==> config.mk <==
export PLATFORM = ihp-sg13g2
export DESIGN_NAME = param_deco_scanner
export DESIGN_NICKNAME = d
export VERILOG_FILES = /design/src/rtl/param_deco_pkg.sv /design/src/rtl/deco_onehot.sv /design/src/rtl/param_deco_scanner.sv
export SDC_FILE = /design/constraint.sdc
export NUM_CORES = 1
export LEC_CHECK = 0
export ABC_AREA = 0
export BUFFER_PORTS_ARGS = -buffer_cell sg13g2_buf_2
export CAP_MARGIN = 20
export CORE_MARGIN = 17
export CORE_UTILIZATION = 40
export DETAILED_ROUTE_END_ITERATION = 6
export PLACE_DENSITY = 0.69
export SYNTH_ARGS = -nofsm -noshare
export SYNTH_HDL_FRONTEND = slang
export SYNTH_SLANG_ARGS = --single-unit
==> constraint.sdc <==
create_clock -name i_clk -period 1.5 [get_ports i_clk]
set_input_delay 0.075 -clock i_clk [delete_from_list [all_inputs] [get_ports i_clk]]
set_output_delay 0.075 -clock i_clk [all_outputs]
set_load 0.01 [all_outputs]
==> src/rtl/param_deco_pkg.sv <==
// Shared types and constants for the one-hot decoder/scanner.
//   deco_state_t : controller state (idle, static decode, scanning walk)
//   MODE_DECODE / MODE_SCAN : encodings of the i_mode load input
package param_deco_pkg;

  typedef enum logic [1:0] {
    ST_IDLE   = 2'd0,
    ST_DECODE = 2'd1,
    ST_SCAN   = 2'd2
  } deco_state_t;

  localparam logic MODE_DECODE = 1'b0;
  localparam logic MODE_SCAN   = 1'b1;

endpackage

==> src/rtl/deco_onehot.sv <==
// Combinational index-to-one-hot mapper.
//   idx_i    : index to decode
//   active_i : when low the output is all zero
//   onehot_o : DEPTH-wide one-hot (or zero) vector
module deco_onehot #(
  parameter  int DEPTH = 8,
  localparam int IDX_W = $clog2(DEPTH)
) (
  input  logic [IDX_W-1:0] idx_i,
  input  logic             active_i,
  output logic [DEPTH-1:0] onehot_o
);

  always_comb begin
    onehot_o = '0;
    for (int unsigned i = 0; i < DEPTH; i++) begin
      if (active_i && (idx_i == IDX_W'(i))) onehot_o[i] = 1'b1;
    end
  end

endmodule

==> src/rtl/param_deco_scanner.sv <==
// Registered one-hot select generator with DECODE (static) and SCAN (walking)
// modes.
//   i_clk, i_rst       : clock, asynchronous active-high reset
//   i_enable           : block enable; low forces idle
//   i_load_valid/o_load_ready, i_load_idx, i_mode : load handshake
//   i_hold             : extra dwell cycles per position while scanning (live)
//   o_deco_out         : registered one-hot select, zero when idle
//   o_idx              : current index register
//   o_wrap             : one-cycle pulse aligned with the output showing bit 0
//                        after a DEPTH-1 -> 0 wrap
//   o_err              : out-of-range load pulse (only with DECO_RANGE_CHK_EN)
// Build option: DECO_RANGE_CHK_EN rejects out-of-range loads and raises o_err;
// without it such loads are clamped to DEPTH-1.
module param_deco_scanner
  import param_deco_pkg::*;
#(
  parameter  int DEPTH  = 8,
  parameter  int HOLD_W = 4,
  localparam int IDX_W  = $clog2(DEPTH)
) (
  input  logic              i_clk,
  input  logic              i_rst,
  input  logic              i_enable,
  input  logic              i_load_valid,
  output logic              o_load_ready,
  input  logic [IDX_W-1:0]  i_load_idx,
  input  logic              i_mode,
  input  logic [HOLD_W-1:0] i_hold,
  output logic [DEPTH-1:0]  o_deco_out,
  output logic [IDX_W-1:0]  o_idx,
  output logic              o_wrap
`ifdef DECO_RANGE_CHK_EN
  ,
  output logic              o_err
`endif
);

  localparam logic [IDX_W:0]   DEPTH_X  = (IDX_W+1)'(DEPTH);
  localparam logic [IDX_W-1:0] LAST_IDX = IDX_W'(DEPTH - 1);

  deco_state_t       state_q, state_d;
  logic [IDX_W-1:0]  idx_q, idx_d;
  logic [HOLD_W-1:0] cnt_q, cnt_d;
  logic              wrap_q, wrap_d;
  logic [DEPTH-1:0]  deco_q, deco_d;
  logic              fire;
  logic              out_of_range;
`ifdef DECO_RANGE_CHK_EN
  logic              err_q, err_d;
`endif

  assign o_load_ready = i_enable;
  assign fire         = i_load_valid & i_enable;
  // Widened compare so non-power-of-two DEPTH is detected correctly.
  assign out_of_range = {1'b0, i_load_idx} >= DEPTH_X;

  always_comb begin
    state_d = state_q;
    idx_d   = idx_q;
    cnt_d   = cnt_q;
    wrap_d  = 1'b0;
`ifdef DECO_RANGE_CHK_EN
    err_d   = 1'b0;
`endif
    if (!i_enable) begin
      state_d = ST_IDLE;
    end else if (fire) begin
`ifdef DECO_RANGE_CHK_EN
      if (out_of_range) begin
        err_d = 1'b1;
      end else begin
        idx_d   = i_load_idx;
        cnt_d   = '0;
        state_d = (i_mode == MODE_DECODE) ? ST_DECODE : ST_SCAN;
      end
`else
      idx_d   = out_of_range ? LAST_IDX : i_load_idx;
      cnt_d   = '0;
      state_d = (i_mode == MODE_DECODE) ? ST_DECODE : ST_SCAN;
`endif
    end else if (state_q == ST_SCAN) begin
      // >= so that lowering i_hold mid-dwell advances on the next cycle.
      if (cnt_q >= i_hold) begin
        cnt_d = '0;
        if (idx_q == LAST_IDX) begin
          idx_d  = '0;
          wrap_d = 1'b1;
        end else begin
          idx_d = idx_q + 1'b1;
        end
      end else begin
        cnt_d = cnt_q + 1'b1;
      end
    end
  end

  // One-hot is built from next-state so the registered output lines up with
  // o_idx and o_wrap.
  deco_onehot #(.DEPTH(DEPTH)) u_onehot (
    .idx_i    (idx_d),
    .active_i (state_d != ST_IDLE),
    .onehot_o (deco_d)
  );

  always_ff @(posedge i_clk or posedge i_rst) begin
    if (i_rst) begin
      state_q <= ST_IDLE;
      idx_q   <= '0;
      cnt_q   <= '0;
      wrap_q  <= 1'b0;
      deco_q  <= '0;
    end else begin
      state_q <= state_d;
      idx_q   <= idx_d;
      cnt_q   <= cnt_d;
      wrap_q  <= wrap_d;
      deco_q  <= deco_d;
    end
  end

`ifdef DECO_RANGE_CHK_EN
  always_ff @(posedge i_clk or posedge i_rst) begin
    if (i_rst) err_q <= 1'b0;
    else       err_q <= err_d;
  end
  assign o_err = err_q;
`endif

  assign o_deco_out = deco_q;
  assign o_idx      = idx_q;
  assign o_wrap     = wrap_q;

endmodule

==> results of run 1 <==
## metal layers
metal	wire (um)	vias up	GRT usage
Metal5	0	-	0
Metal4	134	0	0
Metal3	1280	30	0.0743
Metal2	1740	351	0.128
Metal1	-	430	-
## where the power goes
| part | switching [mW] | total (mW) | internal (mW) |
|---|---|---|---|
| Combinational | 0.0628 | 0.108 | 0.0451 |
| Clock | 0.107 | 0.177 | 0.0704 |
| Sequential | 0.0137 | 0.689 | 0.675 |
## logic make-up after synthesis
group / Yosys count / synth area share
buffers and inverters: 15 / 0.0643
multiplexers: 1 / 0.0109
AO/OA/AOI/OAI: 20 / 0.128
flip-flops: 18 / 0.530
XOR/XNOR: 2 / 0.0174
AND/OR/NAND/NOR: 45 / 0.250
## final timing paths
kind	to	slack (ps)	startpoint	depth (start not counted)
max	o_deco_out[1]	90	cnt_q[2]	8
min	cnt_q[3]	50	i_enable	2
max reg2reg	o_deco_out[1]	90	cnt_q[2]	8
min reg2reg	cnt_q[3]	320	cnt_q[3]	2
max in group asynchronous	o_deco_out[5]	1050	i_rst	3
min in group asynchronous	o_deco_out[6]	160	i_rst	2
## cell usage after synthesis, drive strengths merged
cell type	number	area share
nand4	1	0.0065
nor3	12	0.065
a22oi	3	0.020
nand3b	1	0.0076
a21o	1	0.0076
or2	3	0.017
or4	2	0.020
dfrbpq	18	0.53
mux2	1	0.011
inv	11	0.041
o21ai	8	0.044
nand2	7	0.031
a221oi	4	0.035
nor2b	3	0.019
a21oi	4	0.022
buf	4	0.023
nand2b	4	0.022
xnor2	1	0.0087
nand3	1	0.0055
xor2	1	0.0087
nor2	8	0.035
nor4	1	0.0065
or3	1	0.0076
and3	1	0.0076
## per-stage QoR
stage	TNS [ps]	hold slack (ps)
after floorplan	0	197
after global placement	0	238
after detailed placement	0	246
after CTS	0	45.4
after global routing	-5.36	32.3
final	0	50.8
## cells in the final DEF, fill, tap and decap left out, drive strengths merged, types with 2 or more instances in the layout
master	instances
or4	2
a221oi	4
buf	36
nand2	7
nor3	12
inv	13
dfrbpq	18
nor2b	3
nand2b	4
or2	3
a21oi	4
nor2	8
o21ai	8
a22oi	3
## area by class of cell
cell class / instances / area [um^2]
multi-input combinational: 68 / 675
clock buffer: 5 / 45.4
inverter: 11 / 68.9
fill: 229 / 1910
sequential: 18 / 882
timing repair buffer: 31 / 272
clock inverter: 2 / 10.9
## sequential cells by signal (all words and copies together) (netlist names)
signal and count:
state_q 2, o_deco_out 8, o_idx 3, o_wrap 1, cnt_q 4
## critical path, stage by stage, from the launching register on
cell and delay, ps:
dfrbpq_1 240, xor2_1 130, a221oi_1 50, a221oi_1 250, buf_1 140, or4_2 100, and3_1 180, inv_2 70
nor3_1 110
## repair_timing
action | in CTS | in global routing
setup endpoints to repair | 0 | 9
setup buffers | 0 | 2
resized for setup | 0 | 1
==> metrics.md, run 1 <==
| Metric | Value |
|---|---|
| Status | `finished clean` |
| Post-route insts no fill | `135` |
| Syn avg cell area | `16.5 um^2` |
| Netlist cell types | `30` |
| Syn nets | `between 100 and 150` |
| CP Data Arrival Time | `around 1500 ps` |
| VDD IR-drop max | `2.79 mV` |
| Crit start category | `register` |
| Site row count | `16` |
| DRC | `0` |
| CP max FO | `5` |
| Worst relative slew slack | `0.895` |
| Lkg Pwr | `127 nW` |
| Max Slew Vio Count | `0` |
| Final WS setup | `between 90 and 100 ps` |
| Worst Setup End Kind | `register` |
| Fmax | `slightly above 700 MHz` |
| Max-fanout violation count | `0` |
| HPWL after detailed placement | `2470 um` |
| Worst Clk Skew | `approximately 12 ps` |
| Die W | `~98 um` |
| Max-Cap Viols | `0` |
| Full die area | `9700 um^2` |
| Design area | `between 1500 and 2000 um^2` |
| Vias per cell | `between 6 and 7` |
| GR Util All Layers | `0.0488` |
| Critical path class | `register to register` |
| Pre-antenna DRT Iters | `4` |
| Height of the die | `about 98 um` |
| TritonCTS clock tree | `done` |
| Dpl cell area | `approximately 1900 um^2` |
| Post-synthesis cell area | `1660 um^2` |
| Least-Margin Pin Slew | `264 ps` |
| Pwr Total | `a little under 1 mW` |
| HP Class | `input port to register` |
| Post-synthesis register bit count | `18` |
| Port-buffer cells | `24` |
| Gate Count Post-Synth | `101` |
| Fraction of layout cells with a size suffix above 1 | `0.281` |
| Worst skew pair latency | `180 ps` |
| Vias in the first global route | `~830` |
| Initial DRC count | `85` |
| RePlAce Congestion | `0.475` |
| Total Nets Final | `147` |
| End-of-flow core utilization | `0.506` |
| CTS H-tree lvls | `2` |
| Tap cells | `0` |
| Placed cells | `about 130` |
| Synth-to-Final Area Change | `17.4%` |
| Via Count | `811` |
| Pin count of the biggest net entering global routing | `9` |
| Initial Util | `0.431` |
| # hold bufs at CTS | `0` |
| Pwr dens | `498 nW/um^2` |
| Tmin final | `1410 ps` |
| Final setup fails | `0` |
| Final-report hold violation count | `0` |
| ANT cells | `0` |
| I/O pin cnt | `25` |
| Yosys warns | `1` |
| Root Buffer Master | `buf_2` |
| First-pass GRT wire length | `5160 um` |
| Clk slew on worst S/H paths | `~60 ps` |
| Final WL | `3150 um` |
| GRT Residual Overflow | `0` |
| CP required | `1550 ps` |
| Sequential area share after synthesis | `0.530` |
| CTS Buf Count | `5` |
| Worst slack at placement | `around 120 ps` |
| Initial antenna violation count | `0` |
| ANT nets after route | `0` |
| Placeable Area | `between 3000 and 4000 um^2` |
| Clk buf depth | `2` |
| Wire length per cell | `roughly 23 um` |
| Final period utilization | `0.938` |
| Clock sinks | `18` |
Note: power is estimated with default switching activity, not from simulation.
==> run 2: changes to the inputs <==
--- a/config.mk
+++ b/config.mk
@@ -6,12 +6,12 @@
 export NUM_CORES = 1
 export LEC_CHECK = 0
 export ABC_AREA = 0
-export BUFFER_PORTS_ARGS = -buffer_cell sg13g2_buf_2
 export CAP_MARGIN = 20
 export CORE_MARGIN = 17
 export CORE_UTILIZATION = 40
 export DETAILED_ROUTE_END_ITERATION = 6
-export PLACE_DENSITY = 0.69
+export DONT_BUFFER_PORTS = 1
+export PLACE_DENSITY = 0.62
 export SYNTH_ARGS = -nofsm -noshare
 export SYNTH_HDL_FRONTEND = slang
 export SYNTH_SLANG_ARGS = --single-unit
==> run 2 against run 1 <==
Compared with the run above:
- cell area shrank 8.9%
- non-clock buffer count decreased by 22
- sequential share of layout area rose by 4.5 points
- largest power group unchanged
- highest routed layer unchanged
==> metrics.md, run 2 (same netlist as run 1, synthesis figures left out) <==
| Metric | Value |
|---|---|
| CP Cell Sequence | `or2_1 > a221oi_1 > a221oi_1 > buf_2 > or2_2 > a221oi_1 > buf_2 > nor3_1` |
| Largest register FFs | `8 (unchanged)` |
| R2R Path Start | `cnt_q[3]` |
| Vias in the first global route | `746 (-10%)` |
| Worst skew pair latency | `190 ps (about the same)` |
| CP Data Arrival Time | `1430 ps (-20 ps)` |
| Worst Clk Skew | `9.63 ps (-1.95 ps)` |
| Design area | `1780 um^2 (-8.9%)` |
| Most common cell after layout, fill and taps aside | `dfrbpq_1` |
| First-pass GRT wire length | `4620 um (-10%)` |
| Fill cells | `234 (+2.2%)` |
| Hold Startpoint | `i_load_valid` |
| CP max FO | `7 (+2)` |
| Vias per cell | `6.56 (+9.2%)` |
| WHS | `13.6 ps (-37.2 ps)` |
| Commonest cells after routing, fill and taps aside | `17 x dfrbpq_1, 12 x nor3_1, 10 x inv_1` |
| R2R Path End | `o_deco_out[6]` |
| WHS Endpoint | `state_q[1]` |
| Crit-path max cell delay | `210 ps (-40 ps)` |
| Slowest stage cell on the critical path | `dfrbpq_1` |
| Max-Cap Viols | `0 (unchanged)` |
| Post-route insts no fill | `113 (-16%)` |
| Via Count | `741 (-8.6%)` |
| Dpl cell area | `1650 um^2 (-12%)` |
| Clock sinks | `18 (unchanged)` |
| I/O pin cnt | `25 (unchanged)` |
| Fmax | `733 MHz (+3.1%)` |
| Placeable Area | `3860 um^2 (unchanged)` |
| Full die area | `9700 um^2 (unchanged)` |
| Worst relative slew slack | `0.898 (+0.00295)` |
| Synth-to-Final Area Change | `6.98%` |
| Cell count of the worst reg-to-reg path | `8 (unchanged)` |
| Hold path cells | `2 (unchanged)` |
| Height of the die | `98.5 um (unchanged)` |
| Root Buffer Master | `buf_2` |
| CTS H-tree lvls | `2 (unchanged)` |
| Lkg Pwr | `135 nW (+6.7%)` |
| Crit start category | `register` |
| Critical path class | `register to register` |
| Pre-antenna DRT Iters | `4 (unchanged)` |
| R2R Setup Slk | `140 ps (+40 ps)` |
| ANT cells | `0 (unchanged)` |
| Initial antenna violation count | `0 (unchanged)` |
| GRT Residual Overflow | `0 (unchanged)` |
| Placed cells | `100 (-21%)` |
| Tmin final | `1360 ps (-41.9 ps)` |
| Max Slew Vio Count | `0 (unchanged)` |
| Final setup fails | `0 (unchanged)` |
| Fraction of layout cells with a size suffix above 1 | `0.150 (-0.131)` |
| Clk slew on worst S/H paths | `60 ps (about the same)` |
| Status | `finished clean` |
| Pin count of the biggest net entering global routing | `10 (+1)` |
| Least-Margin Pin Slew | `256 ps (-7.41 ps)` |
| CTS Buf Count | `5 (unchanged)` |
| Final WL | `2930 um (-7.1%)` |
| Die W | `98.5 um (unchanged)` |
| TritonCTS clock tree | `done` |
| Max-fanout violation count | `0 (unchanged)` |
| HPWL after detailed placement | `2260 um (-8.5%)` |
| Most frequent cell on the critical path | `a221oi_1` |
| Tap cells | `0 (unchanged)` |
| CP required | `1560 ps (about the same)` |
| Clk buf depth | `2 (unchanged)` |
| RePlAce Congestion | `0.492 (+3.5%)` |
| VDD IR-drop max | `2.67 mV (-4.0%)` |
| End-of-flow core utilization | `0.461 (-0.0451)` |
| Wire length per cell | `25.9 um (+11%)` |
| Final-report hold violation count | `0 (unchanged)` |
| Port-buffer cells | `0 (-100%)` |
| Final period utilization | `0.910 (-0.0280)` |
| Total Nets Final | `125 (-15%)` |
| ANT nets after route | `0 (unchanged)` |
| Initial Util | `0.431 (unchanged)` |
| HP Class | `input port to register` |
| GR Util All Layers | `0.0460 (-0.00277)` |
| Initial DRC count | `67 (-21%)` |
| Site row count | `16 (unchanged)` |
| Pwr dens | `531 nW/um^2 (+6.6%)` |
| DRC | `0 (unchanged)` |
| Worst Setup End Kind | `register` |
run 2: cell count changes in the layout (fill, tap and decap cells not counted):
cell,delta
dfrbpq_2,+1
buf_4,+1
buf_1,-2
dfrbpq_1,-1
buf_2,-23
dlygate4sd3_1,+2
run 2: final cells by class:
class | count | area (um^2) | area share
Clock buffer | 5 | 45.4 | 0.0255
Clock inverter | 2 | 10.9 | 0.00612
Inverter | 11 | 68.9 | 0.0387
Multi-Input combinational cell | 68 | 675 | 0.379
Sequential cell | 18 | 884 | 0.496
Timing Repair Buffer | 9 | 96.2 | 0.0540
run 2: worst max path at each step:
stage,slack (ps),cells after the start,from,endpoint
floorplan,310,7,cnt_q[2],o_deco_out[1]
global placement,130,7,cnt_q[0],o_deco_out[5]
detailed placement,90,8,cnt_q[3],o_deco_out[6]
CTS,70,7,cnt_q[3],o_deco_out[5]
global route,-5,8,cnt_q[0],o_deco_out[4]
finish,140,8,cnt_q[3],o_deco_out[6]
run 2: stage by stage:
stage / power (mW) / TNS, ps / setup WS, ps
floorplan: 0.761 / 0 / 309
global placement: 0.775 / 0 / 132
detailed placement: 0.777 / 0 / 88.1
CTS: 0.944 / 0 / 70.9
global route: 0.985 / -6.20 / -5.10
finish: 0.945 / 0 / 135
run 2: per-layer routing:
layer   track usage  routed length [um]  vias to the layer above
Metal5            0                   0                        -
Metal4            0                  59                        0
Metal3       0.0793                1420                       16
Metal2        0.108                1450                      340
Metal1            -                   -                      385
run 2: worst max-delay path, delay by kind of cell, from the launching register on:
family          cells  cell delay [ps]
buf+inv             2              290
compound gates      3              440
flops               1              210
simple gates        3              310
run 2: where the power goes:
group,internal [mW],switching [mW],total (mW)
logic,0.0338,0.0459,0.0797
clock network,0.0701,0.0989,0.169
registers,0.676,0.0203,0.697
run 2: repair_timing:
action	4_1_cts	5_1_grt
setup endpoints to repair	0	9
setup buffers	0	4
hold endpoints to repair	3	1
resized for setup	0	1
hold buffers	1	1
